[src/rtl/vedic_pkg.sv]
// Shared types and arithmetic helpers for the Vedic multiplier datapath stages.
// Used by the dot-product accumulator and its saturating adder.
package vedic_pkg;

  typedef enum logic {
    ST_ACC = 1'b0,
    ST_OUT = 1'b1
  } acc_state_e;

  function automatic logic signed [63:0] sat_max(input int acc_w);
    return (64'sd1 <<< (acc_w - 1)) - 64'sd1;
  endfunction

  function automatic logic signed [63:0] sat_min(input int acc_w);
    return -(64'sd1 <<< (acc_w - 1));
  endfunction

  // Sign-extend the low prod_w bits of prod to 64 bits; callers truncate to their width.
  function automatic logic signed [63:0] sext(input logic [63:0] prod, input int prod_w);
    logic signed [63:0] t;
    t = $signed(prod << (64 - prod_w));
    return t >>> (64 - prod_w);
  endfunction

endpackage

[src/rtl/vedic_sat_add.sv]
// Combinational signed saturating adder: clamps to the signed ACC_W range and
// flags overflow when the ACC_W+1 bit sum does not fit.
module vedic_sat_add
  import vedic_pkg::*;
#(
  parameter int ACC_W = 20
) (
  input  logic signed [ACC_W-1:0] a,
  input  logic signed [ACC_W-1:0] b,
  output logic signed [ACC_W-1:0] sum,
  output logic                    ovf
);

  localparam logic signed [ACC_W-1:0] MAX_V = ACC_W'(sat_max(ACC_W));
  localparam logic signed [ACC_W-1:0] MIN_V = ACC_W'(sat_min(ACC_W));

  logic signed [ACC_W:0] wide;

  always_comb begin
    wide = {a[ACC_W-1], a} + {b[ACC_W-1], b};
    ovf  = wide[ACC_W] ^ wide[ACC_W-1];
    if (ovf) begin
      // top bit of the wide sum carries the true sign of the result
      sum = wide[ACC_W] ? MIN_V : MAX_V;
    end else begin
      sum = wide[ACC_W-1:0];
    end
  end

endmodule

[src/rtl/vedic_dot_accumulator.sv]
// Streaming saturating dot-product stage behind the signed Vedic multiplier:
// sums up to LEN products per vector and hands the result out over valid/ready.
//
//   state  | meaning
//   ST_ACC | accepting products, accumulating into acc
//   ST_OUT | result held on out_*, waiting for out_ready
module vedic_dot_accumulator
  import vedic_pkg::*;
#(
  parameter  int N     = 8,
  parameter  int LEN   = 4,
  parameter  int ACC_W = 20,
  localparam int CNT_W = $clog2(LEN + 1)
) (
  input  logic                    clk,
  input  logic                    rst,
  input  logic                    in_valid,
  output logic                    in_ready,
  input  logic [2*N-1:0]          in_prod,
  input  logic                    in_last,
  output logic                    out_valid,
  input  logic                    out_ready,
  output logic signed [ACC_W-1:0] out_sum,
  output logic [CNT_W-1:0]        out_count,
  output logic                    out_sat
);

  localparam logic [CNT_W-1:0] CNT_LAST = CNT_W'(LEN - 1);

  acc_state_e              state;
  logic signed [ACC_W-1:0] acc;
  logic [CNT_W-1:0]        cnt;
  logic                    sat;

  logic signed [ACC_W-1:0] prod_ext;
  logic signed [ACC_W-1:0] add_sum;
  logic                    add_ovf;
  logic                    accept;
  logic                    closing;
  logic                    sat_next;
  logic [CNT_W-1:0]        cnt_next;

  assign prod_ext = ACC_W'(sext(64'(in_prod), 2 * N));
  assign in_ready = (state == ST_ACC) && !rst;
  assign accept   = in_valid && in_ready;
  assign closing  = (cnt == CNT_LAST) || in_last;
  assign sat_next = sat | add_ovf;
  assign cnt_next = cnt + 1'b1;

  vedic_sat_add #(
    .ACC_W(ACC_W)
  ) u_sat_add (
    .a  (acc),
    .b  (prod_ext),
    .sum(add_sum),
    .ovf(add_ovf)
  );

  always_ff @(posedge clk) begin
    if (rst) begin
      state     <= ST_ACC;
      acc       <= '0;
      cnt       <= '0;
      sat       <= 1'b0;
      out_valid <= 1'b0;
      out_sum   <= '0;
      out_count <= '0;
      out_sat   <= 1'b0;
    end else begin
      case (state)
        ST_ACC: begin
          if (accept) begin
            acc <= add_sum;
            cnt <= cnt_next;
            sat <= sat_next;
            if (closing) begin
              out_sum   <= add_sum;
              out_count <= cnt_next;
              out_sat   <= sat_next;
              out_valid <= 1'b1;
              state     <= ST_OUT;
            end
          end
        end
        ST_OUT: begin
          // out_* stay frozen until the consumer takes them
          if (out_ready) begin
            out_valid <= 1'b0;
            acc       <= '0;
            cnt       <= '0;
            sat       <= 1'b0;
            state     <= ST_ACC;
          end
        end
        default: state <= ST_ACC;
      endcase
    end
  end

endmodule

[config.mk]
export PLATFORM = ihp-sg13g2
export DESIGN_NAME = vedic_dot_accumulator
export DESIGN_NICKNAME = d
export VERILOG_FILES = /design/src/rtl/vedic_pkg.sv /design/src/rtl/vedic_sat_add.sv /design/src/rtl/vedic_dot_accumulator.sv
export SDC_FILE = /design/constraint.sdc
export NUM_CORES = 1
export LEC_CHECK = 0
export ABC_AREA = 1
export ABC_CLOCK_PERIOD_IN_PS = 6820
export BUFFER_PORTS_ARGS = -buffer_cell sg13g2_buf_4
export CELL_PAD_IN_SITES_DETAIL_PLACEMENT = 0
export CELL_PAD_IN_SITES_GLOBAL_PLACEMENT = 1
export CORE_ASPECT_RATIO = 0.6
export CORE_MARGIN = 20
export CORE_UTILIZATION = 48
export CTS_CLUSTER_SIZE = 6
export DETAILED_ROUTE_END_ITERATION = 7
export PLACE_DENSITY_LB_ADDON = 0.1
export SLEW_MARGIN = 15
export SYNTH_ARGS = -nofsm -noshare
export SYNTH_HDL_FRONTEND = slang
export SYNTH_HIERARCHICAL = 1
export SYNTH_SLANG_ARGS = --single-unit
[constraint.sdc]
create_clock -name clk -period 6.82 [get_ports clk]
set_input_delay 0.341 -clock clk [delete_from_list [all_inputs] [get_ports clk]]
set_output_delay 0.341 -clock clk [all_outputs]
set_load 0.1 [all_outputs]
==> results of run 1 <==
state kept, by name (all words and copies together) (netlist names):
register and cells:
out_sum 20, out_sat 1, cnt 3, out_count 3, state 1, sat 1
out_valid 1, acc 20
per-stage QoR:
| step | power (W) | area, um2 | hold slack, ns | worst slack (ns) |
|---|---|---|---|---|
| floorplan | 0.000624 | 6090 | 0.278 | 4.48 |
| detailed placement | 0.000683 | 6720 | 0.295 | 3.80 |
| global placement | 0.000682 | 6720 | 0.289 | 3.90 |
| finish | 0.000859 | 6960 | 0.307 | 3.90 |
| global route | 0.000901 | 6960 | 0.293 | 3.64 |
| CTS | 0.000861 | 6960 | 0.303 | 3.96 |
Yosys cell counts (all sizes together):
library cell  number  area share, %
nor2              56            7.1
dfrbpq            50             43
xnor2             16            4.0
nand4              1           0.19
tiehi              1           0.13
nand2b             4           0.63
a21oi              9            1.5
nor2b              8            1.3
nand2            148             19
xor2               8            2.0
nor4               1           0.19
or2                4           0.70
nand3b             5            1.1
buf               16            3.7
inv               55            5.2
nand3             33            5.2
o21ai             30            4.7
critical path, delay by kind of cell:
family | cells | cell delay [ns]
AOI/OAI and AO/OA | 1 | 0.17
buffers and inverters | 4 | 0.47
and+or+nand+nor | 24 | 1.98
cell families (layout without fill, tap and decap cells):
logic type / Yosys count / count (layout)
xor+xnor: 24 / 24
flops: 50 / 50
buf+inv: 71 / 139
compound gates: 39 / 39
other cells: 1 / 50
simple gates: 260 / 260
layout make-up:
class	count	area [um2]	share of cell area, %
clock inverter	6	32.7	0.469
sequential	50	2450	35.2
clock buffer	9	212	3.05
inverter	55	301	4.33
tie	50	363	5.21
multi-input combinational	323	2770	39.8
timing repair buffer	69	835	12.0
where the power goes:
part | internal, W | switching, W
Clock | 0.0000998 | 0.0000770
Combinational | 0.0000804 | 0.000146
Sequential | 0.000440 | 0.0000166
Total | 0.000620 | 0.000239
metal layers:
| layer | global-route usage [%] | part of all wire, % | vias to the layer above |
|---|---|---|---|
| Metal1 | - | - | 1581 |
| Metal2 | 13.4 | 44 | 1263 |
| Metal3 | 13.2 | 55 | 28 |
| Metal4 | 0 | 1.0 | 0 |
| Metal5 | 0 | 0 | - |
worst paths after layout:
| path | to | slack, ns |
|---|---|---|
| hold reg to reg | out_sum[8] | 0.31 |
| setup / recovery | out_sum[0] | 3.90 |
| setup reg to reg | out_sum[0] | 3.92 |
| hold / removal | out_sum[8] | 0.31 |
==> results.toml, run 1 <==
[global_routing]
first_global_vias = 3066
grt_max_degree = 9
grt_overflow_total = 0
grt_pass1_wl_um = 17600
grt_usage_pct = 6.66
antenna_found_initial = 0

[clocking]
cts_resized = 0
numCtsBuffers = 9
postCtsSetupBuffers = 0
clock_path_buffers = 2
cts_tree = "built"
cts_hold_buf = 0
clock-sinks = 50
cts_root_buf = "buf_8"
htreeDepth = 3
clk_pin_slew_ns = 0.03
clkLatencyLatePin_ns = 0.17

[setup_path]
end_kind = "register"
slowest_delay_ns = 0.18
critPathSlowestCell = "buf_1"
worstReg2RegStart = "acc[0]"
critPathLaunchType = "input port"
startpoint = "in_prod[0]"
crit_type = "in -> reg"
crit_arrival_ns = 2.97
required_ns = 6.87
reg2reg_depth = 28
cp_max_fo = 8

[cells_and_area]
most-common-layout-cells = "nand2_1, inv_1, nor2_1"
utilization_pct = 62.4
nets = 579
fillers = 636
syn2layout_area_growth_pct = 21.3
diodes = 0
layout-drive-gt1-share_pct = 12.8
fin_cells = 562
final_common_cell = "nand2_1"

[floorplanning]
die-area_mm2 = 0.0226
core_mm2 = 0.0112
tapCellCount = 0
fp.dieW_um = 181
die-height_um = 125
start_util_pct = 51.4
num_io_pins = 47
row_count = 21

[sta]
hold_violations = 0
fin_crit_ns = 2.92
fin_crit_sh_pct = 42.7
final_max_slew_viol_count = 0
clock.fmax_mhz = 343
fanout_violations = 0
fin_worst_skew_ns = 0.00229
tightest_slew_ns = 0.222
setup_violations = 0
setup-tns-final_ns = 0
rsz0062_at_grt = "no"
relSlewSlack_pct = 91.2

[logic_synthesis]
synth.avg_cell_area_um2 = 12.9
yosys_register_bits = 50
synth_compound_area_share_pct = 6.26
synth_cells = 445
synth_xor_area_share_pct = 6.07
synth_comb_area_leader = "simple AND/OR/NAND/NOR gates"
muxShareOfSynthArea_pct = 0
synth.distinct_cells = 25
yosys.area_share.simple_pct = 35.9
yosysSeqAreaShare_pct = 42.7
netlist_area_mm2 = 0.00574
yosysWarnings = 4

[route]
ant_nets = 0
drt-wirelength-per-cell_um = 19.3
dr_wl_metal4_um = 108
wl_metal2_um = 4790
wirelength_um = 10800
vias = 2872
drt-initial-drc-count = 87
firstDrtPassIters = 4
routed_via_density = 5.11
drt_drc_violations_left = 0
metal3_length_um = 5950

[placement]
gp_congestion = 0.510
port_buffers = 46
hpwl_um = 9030
dp_cells = 547

[power]
power_density_mw_per_mm2 = 123
vdd_drop_max_mv = 1.81
power.leakage_nw = 292

[hold_path]
worstHoldPathType = "reg -> reg"
min-delay-start = "out_sum[8]"
hold_depth = 2

[status]
run_status = "completed"

[run]
maxCapViolCount = 0
(Power assumes the default switching activity.)
==> inputs of run 2 (changes only) <==
--- a/config.mk
+++ b/config.mk
@@ -6,13 +6,13 @@
 export NUM_CORES = 1
 export LEC_CHECK = 0
 export ABC_AREA = 1
-export ABC_CLOCK_PERIOD_IN_PS = 6820
+export ABC_CLOCK_PERIOD_IN_PS = 2700
 export BUFFER_PORTS_ARGS = -buffer_cell sg13g2_buf_4
 export CELL_PAD_IN_SITES_DETAIL_PLACEMENT = 0
 export CELL_PAD_IN_SITES_GLOBAL_PLACEMENT = 1
 export CORE_ASPECT_RATIO = 0.6
 export CORE_MARGIN = 20
-export CORE_UTILIZATION = 48
+export CORE_UTILIZATION = 44
 export CTS_CLUSTER_SIZE = 6
 export DETAILED_ROUTE_END_ITERATION = 7
 export PLACE_DENSITY_LB_ADDON = 0.1
==> constraint.sdc (replaced) <==
create_clock -name clk -period 2.7 [get_ports clk]
set_input_delay 0.135 -clock clk [delete_from_list [all_inputs] [get_ports clk]]
set_output_delay 0.135 -clock clk [all_outputs]
set_load 0.1 [all_outputs]
==> run 2 against run 1 <==
  * Core utilization shrank 3.2 points
  * Cell count grew 2.8%
  * Sequential share of layout area shrank 1.2 points
  * Worst setup slack worse by 3.8 ns
  * Clock power grew to 2.5 times the previous value
  * First-iteration DRC count down 17%
  * Routed wire length increased by 3.5%
  * Clock-buffer cell count stayed put
  * Register-to-register slack worse by 3.8 ns
  * Critical path type is now reg -> reg
==> results.toml, run 2 (synthesis results as in run 1) <==
[cells_and_area]
layout-drive-gt1-share_pct = 19.6
utilization_pct = 59.1
diodes = 0
final_common_cell = "nand2_1"
fillers = 707
most-common-layout-cells = "nand2_1, inv_1, tiehi"
syn2layout_area_growth_pct = 25.9
nets = 595
reg_top3 = "acc (20), out_sum (20)"

[power]
p_clk_share_pct = 20.2
seq_power_share_pct = 52.0
p_switching_w = 0.000624
p_comb_share_pct = 27.9
power.leakage_nw = 346
p_int_w = 0.00159
vdd_drop_max_mv = 8.29
netSwitchingFraction_pct = 28.1
finalPower_w = 0.00222
power_density_mw_per_mm2 = 307

[placement]
hpwl_um = 9050
port_buffers = 46
gp_congestion = 0.509

[global_routing]
antenna_found_initial = 0
grt_usage_pct = 6.32
first_global_vias = 3007
grt_max_degree = 9
grt_overflow_total = 0
grt_pass1_wl_um = 17400

[setup_path]
reg2reg_depth = 28
required_ns = 2.76
critPathLaunchType = "register"
worstReg2RegEnd = "out_sum[5]"
end_kind = "register"
crit_arrival_ns = 2.63
worst_path_most_repeated_cell = "nand2_2"
worstReg2RegStart = "acc[0]"
critPathSlowestCell = "dfrbpq_2"
crit_type = "reg -> reg"
reg2reg_slack_ns = 0.12
slowest_delay_ns = 0.20
cp_max_fo = 8

[floorplanning]
num_io_pins = 47
start_util_pct = 47.0
die-height_um = 128
die-area_mm2 = 0.0241
fp.dieW_um = 187
row_count = 22
tapCellCount = 0
core_mm2 = 0.0122

[sta]
final_max_slew_viol_count = 0
setup-tns-final_ns = 0
rsz0062_at_grt = "yes"
tightest_slew_ns = 0.237
clock.fmax_mhz = 388
relSlewSlack_pct = 90.6
fin_worst_skew_ns = 0.00393
fin_crit_sh_pct = 95.5
fanout_violations = 0
fin_crit_ns = 2.58
hold_violations = 0
setup_violations = 0
hold-worst-slack_ns = 0.104

[run]
maxCapViolCount = 0

[route]
firstDrtPassIters = 4
routed_via_density = 5.04
drt-initial-drc-count = 72
drt-wirelength-per-cell_um = 19.4
drt_drc_violations_left = 0
vias = 2916
ant_nets = 0
wirelength_um = 11200

[clocking]
cts_tree = "built"
cts_hold_buf = 0
clk_pin_slew_ns = 0.03
clock-sinks = 50
htreeDepth = 3
numCtsBuffers = 9
clock_path_buffers = 2
cts_root_buf = "buf_8"
clkLatencyLatePin_ns = 0.18

[hold_path]
min-delay-start = "rst"
worstHoldPathType = "in -> reg"
whs_endpoint = "cnt[1]"
hold_depth = 2

[status]
run_status = "completed"
==> run 2: final cells by class <==
| class | count | area (um2) | area share [%] |
|---|---|---|---|
| tie cells | 50 | 363 | 5.02 |
| clock inverters | 6 | 32.7 | 0.452 |
| multi-input cells | 323 | 2870 | 39.7 |
| flip-flops and latches | 50 | 2450 | 34.0 |
| repair buffers | 85 | 974 | 13.5 |
| inverters | 55 | 321 | 4.45 |
| clock buffers | 9 | 212 | 2.94 |
==> run 2: critical path: cells and delay by family, from the launching register on <==
| kind | cells | cell delay (ns) |
|---|---|---|
| DFF | 1 | 0.20 |
| and+or+nand+nor | 24 | 1.84 |
| buffers and inverters | 3 | 0.26 |
| AOI/OAI and AO/OA | 1 | 0.15 |
==> run 2: metrics by stage <==
stage / setup slack (ns) / area, um2 / instances
4_1_cts: 0.0169 / 6970 / 563
6_report: 0.122 / 7220 / 578
3_5_place_dp: 0.0297 / 6720 / 548
3_3_place_gp: 0.135 / 6720 / 548
5_1_grt: -0.137 / 7220 / 578
2_1_floorplan: 0.511 / 6090 / 494
==> run 2: worst max-delay path by stage <==
stage	from	slack (ns)	to
final	acc[0]	0.12	out_sum[5]
after global routing	acc[0]	-0.14	out_sum[5]
after CTS	acc[0]	0.02	out_sum[0]
after detailed placement	in_prod[0]	0.03	out_sum[0]
after global placement	acc[0]	0.14	out_sum[0]
after floorplan	acc[0]	0.51	out_sum[18]
==> run 2: routing by layer <==
metal | routed length (um) | vias to the layer above | GRT usage, % | part of all wire (%)
Metal3 | 6120 | 30 | 12.7 | 55
Metal1 | - | 1622 | - | -
Metal4 | 120 | 2 | 0 | 1.1
Metal2 | 4960 | 1262 | 12.4 | 44
Metal5 | 22 | - | 0 | 0.20
==> run 2: power groups by stage <==
stage               Sequential [W]  Clock, W  Combinational, W
finish                     0.00115  0.000447          0.000618
global route               0.00116  0.000483          0.000690
CTS                        0.00115  0.000458          0.000569
detailed placement         0.00116         0          0.000564
global placement           0.00116         0          0.000565
floorplan                  0.00122         0          0.000354
==> run 2: timing repair <==
item                                    4_1_cts  5_1_grt
resized for setup                             0       45
setup buffers                                 0       15
endpoints found under the setup margin        0       41
==> inputs of run 3 (changes only) <==
--- a/config.mk
+++ b/config.mk
@@ -6,13 +6,13 @@
 export NUM_CORES = 1
 export LEC_CHECK = 0
 export ABC_AREA = 1
-export ABC_CLOCK_PERIOD_IN_PS = 2700
+export ABC_CLOCK_PERIOD_IN_PS = 3350
 export BUFFER_PORTS_ARGS = -buffer_cell sg13g2_buf_4
 export CELL_PAD_IN_SITES_DETAIL_PLACEMENT = 0
 export CELL_PAD_IN_SITES_GLOBAL_PLACEMENT = 1
 export CORE_ASPECT_RATIO = 0.6
 export CORE_MARGIN = 20
-export CORE_UTILIZATION = 44
+export CORE_UTILIZATION = 48
 export CTS_CLUSTER_SIZE = 6
 export DETAILED_ROUTE_END_ITERATION = 7
 export PLACE_DENSITY_LB_ADDON = 0.1
==> constraint.sdc (replaced) <==
create_clock -name clk -period 3.35 [get_ports clk]
set_input_delay 0.1675 -clock clk [delete_from_list [all_inputs] [get_ports clk]]
set_output_delay 0.1675 -clock clk [all_outputs]
set_load 0.1 [all_outputs]
==> run 3 against run 2 <==
  * Combinational power fell by 26%
  * Final area down 3.6%
  * Worst setup slack better by 0.31 ns
  * Critical path depth did not move
  * Critical endpoint is now out_sum[2]
  * Largest cell class unchanged
  * Highest routed layer is now Metal4
==> results.toml, run 3 (synthesis results as in run 1) <==
[placement]
hpwl_um = 9070
port_buffers = 46
gp_congestion = 0.508
dp_slack_ns = 0.426

[global_routing]
grt_pass1_wl_um = 17600
first_global_vias = 3070
grt_overflow_total = 0
grt_max_degree = 9
grt_usage_pct = 6.74
antenna_found_initial = 0

[cells_and_area]
utilization_pct = 62.4
syn2layout_area_growth_pct = 21.3
nets = 579
layout-drive-gt1-share_pct = 12.8
final_common_cell = "nand2_1"
diodes = 0
most-common-layout-cells = "nand2_1, inv_1, nor2_1"
fillers = 627
reg_top3 = "acc (20), out_sum (20)"

[sta]
relSlewSlack_pct = 87.3
fin_crit_ns = 2.92
hold_violations = 0
setup_ws_ns = 0.435
fanout_violations = 0
tightest_slew_ns = 0.319
setup-tns-final_ns = 0
rsz0062_at_grt = "no"
fin_crit_sh_pct = 87.0
setup_violations = 0
final_max_slew_viol_count = 0
fin_worst_skew_ns = 0.00379
clock.fmax_mhz = 343

[route]
vias = 2853
drt_drc_violations_left = 0
drt-wirelength-per-cell_um = 19.4
wirelength_um = 10900
ant_nets = 0
drt-initial-drc-count = 87
firstDrtPassIters = 4
routed_via_density = 5.08

[power]
p_int_w = 0.00126
vdd_drop_max_mv = 5.76
p_clk_share_pct = 20.6
seq_power_share_pct = 53.2
p_comb_share_pct = 26.2
netSwitchingFraction_pct = 27.6
power_density_mw_per_mm2 = 251
p_switching_w = 0.000482
power.leakage_nw = 294

[setup_path]
critPathSlowestCell = "dfrbpq_1"
worst_path_most_repeated_cell = "nand2_2"
worstReg2RegStart = "acc[0]"
required_ns = 3.40
cp_max_fo = 8
crit_arrival_ns = 2.97
startpoint = "acc[0]"
crit_cells = 28
crit_end = "out_sum[2]"
cp_top_family = "simple AND/OR/NAND/NOR gates"
worstReg2RegEnd = "out_sum[2]"
slowest_delay_ns = 0.21
crit_type = "reg -> reg"
path_buf_inv = 3
reg2reg_depth = 28
critPathLaunchType = "register"
reg2reg_slack_ns = 0.43
end_kind = "register"

[clocking]
cts_hold_buf = 0
clk_pin_slew_ns = 0.03
clock_path_buffers = 2
numCtsBuffers = 9
clkLatencyLatePin_ns = 0.18
postCtsSetupBuffers = 0
cts_resized = 0
clock-sinks = 50
htreeDepth = 3
cts_root_buf = "buf_8"
cts_tree = "built"

[status]
run_status = "completed"

[floorplanning]
row_count = 21
die-area_mm2 = 0.0226
start_util_pct = 51.4
die-height_um = 125
fp.dieW_um = 181
num_io_pins = 47
tapCellCount = 0
core_mm2 = 0.0112

[hold_path]
worstHoldPathType = "in -> reg"

[run]
maxCapViolCount = 0
run 3: layout make-up:
cell class / count / area (um2) / share of cell area [%]
Multi-Input combinational cell: 323 / 2770 / 39.8
Sequential cell: 50 / 2450 / 35.2
Clock buffer: 9 / 212 / 3.05
Timing Repair Buffer: 69 / 835 / 12.0
Clock inverter: 6 / 32.7 / 0.469
Tie cell: 50 / 363 / 5.21
Inverter: 55 / 301 / 4.33
run 3: routing by layer:
metal	wire (um)	track usage, %	up-vias
Metal4	76	0	0
Metal5	0	0	-
Metal2	4910	14.3	1249
Metal1	-	-	1580
Metal3	5900	12.8	24
run 3: power groups by stage:
stage	logic, W	clock network (W)	registers (W)
CTS	0.000458	0.000363	0.000929
detailed placement	0.000455	0	0.000937
global route	0.000513	0.000385	0.000934
finish	0.000457	0.000359	0.000928
global placement	0.000453	0	0.000935
floorplan	0.000286	0	0.000984
run 3: worst min path at each step:
stage               slack, ns  start  endpoint  cells after the start
finish                   0.13    rst     state                      2
global route             0.12    rst     state                      2
CTS                      0.13    rst     state                      2
detailed placement       0.30    sat       sat                      2
global placement         0.29    sat       sat                      2
floorplan                0.22    rst    cnt[1]                      1
run 3: stage by stage:
| step | hold WS (ns) | instances | power (W) | instance area, um2 |
|---|---|---|---|---|
| 3_3_place_gp | 0.291 | 547 | 0.00139 | 6720 |
| 5_1_grt | 0.116 | 562 | 0.00183 | 6960 |
| 4_1_cts | 0.127 | 562 | 0.00175 | 6960 |
| 6_report | 0.134 | 562 | 0.00174 | 6960 |
| 2_1_floorplan | 0.220 | 494 | 0.00127 | 6090 |
| 3_5_place_dp | 0.296 | 547 | 0.00139 | 6720 |
